===== src/rtl/i2c_tx_serializer.sv =====
// Byte serializer for the I2C transmit path: pops bytes from the show-ahead TX FIFO,
// shifts them MSB-first onto SDA one bit per timing strobe and samples the slave ACK.
module i2c_tx_serializer #(
    parameter int CNT_W = 6
) (
    input  logic             clk,
    input  logic             rst,
    input  logic             start,
    input  logic [CNT_W-1:0] byte_count,
    input  logic             fifo_empty,
    input  logic [7:0]       fifo_r_data,
    output logic             fifo_r_enable,
    input  logic             shift_strobe,
    input  logic             ack_in,
    output logic             sda_out,
    output logic             busy,
    output logic             done,
    output logic             nack_err,
    output logic             underrun,
    output logic [CNT_W-1:0] bytes_sent
);

    typedef enum logic [1:0] {IDLE, FETCH, SHIFT, ACK} state_t;

    state_t           state, state_d;
    logic [7:0]       shift_q, shift_d;
    logic [2:0]       bit_cnt_q, bit_cnt_d;
    logic [CNT_W-1:0] count_q, count_d;
    logic [CNT_W-1:0] sent_d;
    logic             done_d, nack_d, underrun_d;
    logic             empty_q;

    // Only this block drains the FIFO, so a one-cycle-old "not empty" can never be stale
    // while waiting in FETCH; using it keeps fifo_r_enable free of input-to-output paths.
    assign fifo_r_enable = (state == FETCH) && !empty_q;
    assign busy          = (state != IDLE);
    assign sda_out       = (state == SHIFT) ? shift_q[7] : 1'b1;

    // NOTE: every sequential register, including the shift register, has a defined reset value
    // and is updated with non-blocking assignments so all state advances together on the edge.
    always_ff @(posedge clk or posedge rst) begin
        if (rst) begin
            state      <= IDLE;
            shift_q    <= 8'h00;
            bit_cnt_q  <= 3'd0;
            count_q    <= '0;
            bytes_sent <= '0;
            done       <= 1'b0;
            nack_err   <= 1'b0;
            underrun   <= 1'b0;
            empty_q    <= 1'b1;
        end else begin
            state      <= state_d;
            shift_q    <= shift_d;
            bit_cnt_q  <= bit_cnt_d;
            count_q    <= count_d;
            bytes_sent <= sent_d;
            done       <= done_d;
            nack_err   <= nack_d;
            underrun   <= underrun_d;
            empty_q    <= fifo_empty;
        end
    end

    // NOTE: every value written here is given a default first, so no path leaves a latch behind.
    always_comb begin
        state_d    = state;
        shift_d    = shift_q;
        bit_cnt_d  = bit_cnt_q;
        count_d    = count_q;
        sent_d     = bytes_sent;
        done_d     = 1'b0;
        nack_d     = 1'b0;
        underrun_d = underrun;

        case (state)
            IDLE: begin
                if (start) begin
                    sent_d = '0;
                    if (byte_count != '0) begin
                        count_d    = byte_count;
                        underrun_d = 1'b0;
                        state_d    = FETCH;
                    end else begin
                        done_d = 1'b1;
                    end
                end
            end
            FETCH: begin
                // A pop takes priority; a strobe landing on the pop cycle is dropped.
                if (fifo_r_enable) begin
                    shift_d   = fifo_r_data;
                    bit_cnt_d = 3'd0;
                    state_d   = SHIFT;
                end else if (shift_strobe) begin
                    underrun_d = 1'b1;
                    state_d    = IDLE;
                end
            end
            SHIFT: begin
                if (shift_strobe) begin
                    if (bit_cnt_q == 3'd7) begin
                        state_d = ACK;
                    end else begin
                        shift_d   = {shift_q[6:0], 1'b0};
                        bit_cnt_d = bit_cnt_q + 3'd1;
                    end
                end
            end
            ACK: begin
                if (shift_strobe) begin
                    if (ack_in) begin
                        nack_d  = 1'b1;
                        state_d = IDLE;
                    end else begin
                        sent_d = bytes_sent + 1'b1;
                        if (sent_d == count_q) begin
                            done_d  = 1'b1;
                            state_d = IDLE;
                        end else begin
                            state_d = FETCH;
                        end
                    end
                end
            end
            default: state_d = IDLE;
        endcase
    end

endmodule


===== config.mk =====
export PLATFORM = asap7
export DESIGN_NAME = i2c_tx_serializer
export DESIGN_NICKNAME = d
export VERILOG_FILES = /design/src/rtl/i2c_tx_serializer.sv
export SDC_FILE = /design/constraint.sdc
export NUM_CORES = 1
export LEC_CHECK = 0
export ABC_CLOCK_PERIOD_IN_PS = 327
export BUFFER_PORTS_ARGS = -buffer_cell BUFx4_ASAP7_75t_R
export CORE_UTILIZATION = 50
export CORNER = BC
export DETAILED_ROUTE_END_ITERATION = 8
export GPL_TIMING_DRIVEN = 1
export PLACE_DENSITY = 0.81
export REMOVE_ABC_BUFFERS = 1
export SLEW_MARGIN = 20
export SYNTH_ARGS = -nofsm -noshare
export SYNTH_HDL_FRONTEND = slang
export SYNTH_SLANG_ARGS = --single-unit

===== constraint.sdc =====
# times in ps, capacitances in fF
create_clock -name clk -period 327 [get_ports clk]
set_input_delay 16.35 -clock clk [delete_from_list [all_inputs] [get_ports clk]]
set_output_delay 16.35 -clock clk [all_outputs]
set_load 0.5 [all_outputs]

==> impl_summary.txt, run 1 <==
----------------------------------------------------
[Route]
  Residual DRC ... 0
  Via count ... 1782
  Detailed-route wire length per cell ... ~1.5 µm
  DRT M2 WL ... about 170 µm
  M4 Wirelength ... 42 µm
  Total Wirelength ... roughly 440 µm
  ANT nets after route ... 0
  M3 layer wire length in the routed design ... approximately 220 µm
  Starting DRC count in detailed routing ... 12
  First-pass iteration count of the detailed router ... 3
  Via/cell ratio ... between 6 and 7

[Place]
  Number of cells in the design after placement ... between 200 and 300
  Placed standard-cell area ... between 30 and 40 µm²
  IO Port Bufs ... 31
  HPWL reported at the end of detailed placement ... approximately 340 µm
  RePlAce Congestion ... 0.509
  Worst setup slack after placement ... about 69 ps

[STA]
  Upper clock frequency limit ... 3690 MHz
  Share of the cycle needed by the critical path after routing ... 82.9%
  Unrepaired setup endpoints after global routing ... no
  Smallest setup slack after layout ... roughly 56 ps
  Count of final setup violators ... 0
  Slew Viols, Final ... 0
  Final hold violation count ... 0
  Sum Neg Setup Slack ... 0 ps
  Max-Slew Margin vs Limit ... around 63%
  Time the worst path needs with I/O delays and setup ... approximately 270 ps
  Fin Clk Skew ... 2.55 ps
  Least-Margin Pin Slew ... between 100 and 150 ps

[Hold path]
  Min-delay src ... fifo_empty
  Worst hold path class ... in2reg
  Hold path depth ... 3

[Cells and area]
  Final std cells w/o fill ... between 200 and 300
  # diodes ... 0
  Layout net count ... between 200 and 300
  Post-Route Utilization ... between 60% and 70%
  Syn-to-layout area delta ... 27.9%
  Share of post-route cells with drive strength above 1 ... a little over a third
  Final standard cell area without fillers ... about 32 µm²

[Power]
  Leakage power ... between 15 and 20 nW
  Max VDD drop ... between 4 and 5 mV
  Power per standard cell area ... roughly 22000 nW/µm²

[Synthesis]
  Per-instance average area after synthesis ... around 0.14 µm²
  Register bit total from synthesis ... 29
  Sequential area share after synthesis ... 44.1%
  Largest cells by area after synthesis ... DFFASRHQNx1, NAND2x1, AO21x1, XNOR2x2, OA211x2
  Async S/R FF share, synth ... 100%
  Share of Yosys cell area claimed by the top area cell type ... 44.1%
  Library cell with the highest instance count after synthesis ... DFFASRHQNx1
  Top cells by instance count after synthesis ... DFFASRHQNx1, INVx1, NAND2x1
  Post-Synthesis Cells ... approximately 170
  Post-synth design cell area ... around 25 µm²
  Most used flip-flop cell after synthesis ... DFFASRHQNx1
  Number of distinct library cells after synthesis ... 32
  Largest area contributor in the netlist ... DFFASRHQNx1
  YS warnings ... 1

[Clock tree]
  Clock latency of the later-clocked register in the worst-skew pair ... between 30 and 40 ps
  Clock root buffer ... BUFx2
  Number of buffers inserted during clock tree synthesis ... 5
  H-tree depth ... 2
  Buffer levels on the longest clock path ... 2
  Count of instances resized after the clock tree is built ... 0
  CTS tree ... done
  Clock Pin Slew Worst Setup and Hold Paths ... a little over 20 ps
  Post-CTS Setup Inserts ... 0
  Cts-stage hold buffer count ... 12
  TritonCTS Sinks ... 29

[Outcome]
  Result of the run ... finished clean

[Worst setup path]
  Kind of capture point of the worst setup path ... primary output
  CP Max Fanout ... 17
  Startpoint Class ... flop
  WP data arrival ... ~250 ps
  Crit path kind ... reg2out
  Critical register-to-register path startpoint ... state[1]
  Number of cells traversed by the worst register-to-register path ... 5
  Crit path launch ... state[1]
  Data required time of the worst path ... between 300 and 400 ps

[Floorplan]
  Die width ... between 9 and 10 µm
  Std cell rows ... 25
  Area of the placeable core ... between 40 and 50 µm²
  Die span in y ... 9.06 µm
  DIE AREA ... 82.1 µm²
  Top Ports ... 32
  Starting density of the core ... between 50% and 60%

[Global routing]
  Number of global-route vias before repair ... between 1500 and 2000
  First-pass GRT wire length ... 719 µm
  Largest net degree at the start of global routing ... 20
  Sum of overflow across all layers after global routing ... 0
  Total track usage ... 7.13%

[Job]
  Total of max-cap violations ... 0

----------------------------------------------------
## flip-flops by register name, summed over array words and instances, names as in the netlist
signal and flops:
shift_q 8, bytes_sent 6, count_q 6, bit_cnt_q 3
state 2, done 1, empty_q 1, nack_err 1
underrun 1
## metrics by stage
| step | hold slack, ps | total power [mW] |
|---|---|---|
| after floorplan | 6.38 | 0.524 |
| after global placement | 22.6 | 0.581 |
| after detailed placement | 22.8 | 0.585 |
| after CTS | 4.92 | 0.700 |
| after global routing | 3.79 | 0.722 |
| final | 5.41 | 0.700 |
## critical path: stages, from the launching register on
cell         delay [ps]
DFFASRHQNx1          75
INVx1                30
NAND2x1              59
INVx1                22
NAND2x1              12
BUFx4                19
## final timing paths
kind | to | slack (ps)
worst max-delay path | sda_out | 56
worst min-delay path | empty_q | 5
worst max register to register | bit_cnt_q[1] | 64
worst min register to register | shift_q[2] | 39
max in group asynchronous | empty_q | 243
min in group asynchronous | done | 11
## cells by family after synthesis
family	share of synthesized area [%]
compound gates	22.4
xor+xnor	5.91
flops	44.1
simple gates	20.1
buf+inv	7.31
other cells	0.176
## layer usage
metal,vias up,global-route usage (%),part of all wire [%]
M5,0,2.98,4.3
M1,697,-,-
M7,-,0,0
M4,20,3.31,9.5
M6,0,0,0
M3,85,13.8,49
M2,980,15.0,37
## cells in the final DEF, fill, tap and decap left out, types with 2 or more instances in the layout
master	instances
OA211x2	9
AOI21x1	8
BUFx2	17
AO22x1	5
BUFx8	2
NAND2x1	16
XNOR2x2	7
AND3x1	7
XNOR2x1	2
OR3x1	3
AO21x1	14
OR3x2	2
OAI21x1	3
NOR2x1	6
TIEHIx1	29
INVx1	23
OA21x2	9
BUFx4	31
AND4x2	2
AND4x1	2
DFFASRHQNx1	29
OR4x1	6
## where the power goes
group	total [mW]	internal (mW)	switching, mW
combinational	0.322	0.176	0.146
sequential	0.264	0.196	0.0684
clock	0.114	0.0683	0.0456
## layout make-up
cell class	count	area, µm²
fill	253	15.5
multi-input combinational	111	12.1
sequential	29	11.0
timing repair buffer	44	4.13
tap	50	1.46
tie	29	1.27
inverter	23	1.01
clock buffer	8	0.948
Note: power is estimated with default switching activity, not from simulation.
==> run 2: changes to the inputs <==
- ABC_CLOCK_PERIOD_IN_PS: 327 -> 240
- PLACE_DENSITY: 0.81 -> 0.84
- clock period: 327 -> 240 ps (I/O delays scaled with it)
==> run 2 against run 1 <==
Largest power group unchanged. Non-clock buffer count increased by 7. Routed wire length fell by 1.8%. Core utilization grew 1.2 points. Register-to-register slack lost 23 ps. Hold slack got worse by 3.4 ps. Global-route usage decreased by 0.11 points.
==> impl_summary.txt, run 2 (same netlist as run 1, synthesis figures left out) <==
----------------------------------------------------
[Outcome]
  Result of the run ... finished clean

[Power]
  Switching power ... 0.356 mW (+37%)
  Clock network fraction of design power ... 15.6% (-0.7 points)
  Share of power burned in combinational logic ... 49.5% (+3.5 points)
  Sequential cell fraction of total power ... 34.9% (-2.9 points)
  Power per standard cell area ... 29900 nW/µm² (+36%)
  Sw Share ... 36.7% (-0.38 points)
  Internal cell power ... 0.613 mW (+39%)
  Overall power ... 0.969 mW (+38%)
  Leakage power ... 16.8 nW (+3.6%)
  Max VDD drop ... 6.94 mV (+73%)

[STA]
  Final hold violation count ... 0 (unchanged)
  Share of the cycle needed by the critical path after routing ... between 90% and 100%
  Fin Clk Skew ... 2.48 ps (-0.0677 ps)
  Smallest setup slack after layout ... 23.0 ps (-33.0 ps)
  Upper clock frequency limit ... between 4000 and 5000 MHz
  Slew Viols, Final ... 0 (unchanged)
  Least-Margin Pin Slew ... 83.0 ps (-34.6 ps)
  Max-Slew Margin vs Limit ... 74.1% (+11 points)
  Sum Neg Setup Slack ... 0 ps (unchanged)
  Time the worst path needs with I/O delays and setup ... 217 ps
  Worst Hold Slack ... 1.98 ps (-3.43 ps)
  Count of final setup violators ... 0 (unchanged)
  Unrepaired setup endpoints after global routing ... no

[Floorplan]
  Std cell rows ... 25 (unchanged)
  Top Ports ... 32 (unchanged)
  Starting density of the core ... 52.6% (unchanged)
  DIE AREA ... 82.1 µm² (unchanged)
  Die width ... 9.06 µm (unchanged)
  Die span in y ... 9.06 µm (unchanged)
  Area of the placeable core ... 47.4 µm² (unchanged)

[Clock tree]
  Number of buffers inserted during clock tree synthesis ... 5 (unchanged)
  Clock root buffer ... BUFx2
  H-tree depth ... 2 (unchanged)
  Buffer levels on the longest clock path ... 2 (unchanged)
  TritonCTS Sinks ... 29 (unchanged)
  Clock latency of the later-clocked register in the worst-skew pair ... 36 ps (about the same)
  Clock Pin Slew Worst Setup and Hold Paths ... 20 ps (about the same)
  CTS tree ... done

[Place]
  Number of cells in the design after placement ... 280 (+2.2%)
  Worst setup slack after placement ... 46.9 ps (-21.7 ps)
  HPWL reported at the end of detailed placement ... 336 µm (-2.1%)
  IO Port Bufs ... 31 (unchanged)
  RePlAce Congestion ... 0.504 (-0.85%)

[Cells and area]
  Top library cells by usage in the layout, fill and taps aside ... BUFx4, DFFASRHQNx1, TIEHIx1, INVx1, BUFx2
  Fill cell instance count of the final layout ... 245 (-3.2%)
  Share of post-route cells with drive strength above 1 ... 37.5% (+1.8 points)
  Top Registers ... shift_q: 8 flops, bytes_sent: 6 flops, count_q: 6 flops
  Most frequent standard cell in the layout excluding fill and tap cells ... BUFx4
  Syn-to-layout area delta ... 30.1%
  Final std cells w/o fill ... 301 (+2.4%)
  Max reg flops ... 8 (unchanged)
  Layout net count ... 270 (+2.7%)
  # diodes ... 0 (unchanged)
  Top register by number of flip-flops ... shift_q

[Route]
  Total Wirelength ... 435 µm (-1.8%)
  Starting DRC count in detailed routing ... 16 (+4)
  ANT nets after route ... 0 (unchanged)
  Detailed-route wire length per cell ... 1.45 µm (-4.1%)
  Via/cell ratio ... 6.10 (+0.63%)
  Via count ... 1836 (+3.0%)
  Residual DRC ... 0 (unchanged)
  First-pass iteration count of the detailed router ... 2 (-1)

[Global routing]
  Total track usage ... 7.02% (-0.11 points)
  First-pass GRT wire length ... 718 µm (-0.14%)
  Sum of overflow across all layers after global routing ... 0 (unchanged)
  Largest net degree at the start of global routing ... 18 (-10%)
  Number of global-route vias before repair ... 1669 (+1.3%)

[Worst setup path]
  Data required time of the worst path ... 228 ps (-83 ps)
  Kind of capture point of the worst setup path ... primary output
  Startpoint Class ... flop
  WP data arrival ... 205 ps (-50 ps)
  CP Max Fanout ... 16 (-1)
  Crit path kind ... reg2out

[Job]
  Total of max-cap violations ... 0 (unchanged)

[Hold path]
  Worst hold path class ... in2reg

----------------------------------------------------
run 2: worst paths after layout:
kind                       startpoint            end  slack, ps  cells after the start
min reg2reg                shift_q[3]     shift_q[3]         38                      1
min                        fifo_empty        empty_q          2                      3
max reg2reg                  state[0]  bytes_sent[3]         41                      5
max in group asynchronous         rst  bytes_sent[3]        175                      4
min in group asynchronous         rst     shift_q[6]          7                      3
max                          state[0]        sda_out         23                      5
run 2: area by class of cell:
| cell class | count | area, µm² | area share, % |
|---|---|---|---|
| clock buffer | 8 | 0.904 | 2.79 |
| inverter | 23 | 1.01 | 3.10 |
| sequential | 29 | 11.0 | 33.9 |
| tie | 29 | 1.27 | 3.91 |
| timing repair buffer | 51 | 4.72 | 14.6 |
| tap | 50 | 1.46 | 4.50 |
| multi-input combinational | 111 | 12.1 | 37.2 |
run 2: power groups by stage:
stage	clock, mW	sequential, mW	combinational [mW]
4_1_cts	0.153	0.338	0.480
6_report	0.151	0.338	0.480
2_1_floorplan	0	0.354	0.360
3_5_place_dp	0	0.343	0.473
3_3_place_gp	0	0.341	0.471
5_1_grt	0.157	0.343	0.501
run 2: layer usage:
layer  track usage [%]  wire, µm
M6                   0         0
M4                2.74        44
M5                3.25        19
M3                12.5       204
M7                   0         0
M2                16.3       167
run 2: per-stage QoR:
stage / instance area (µm²) / utilization, %
after floorplan: 25.3 / -
after global placement: 30.6 / 64.5
after detailed placement: 30.6 / 64.5
after CTS: 32.4 / 68.4
after global routing: 32.4 / 68.4
final: 32.4 / 68.4
run 2: what timing repair did:
item,in CTS,in global routing
endpoints found under the setup margin,0,0
hold buffers,13,0
gates resized for setup,0,0
setup buffers,0,0
hold endpoints to repair,22,0
run 2: critical path, stage by stage, from the launching register on:
cell	delay, ps
DFFASRHQNx1	67
NAND2x1	26
BUFx3	28
INVx1	15
NAND2x1	10
BUFx4	19
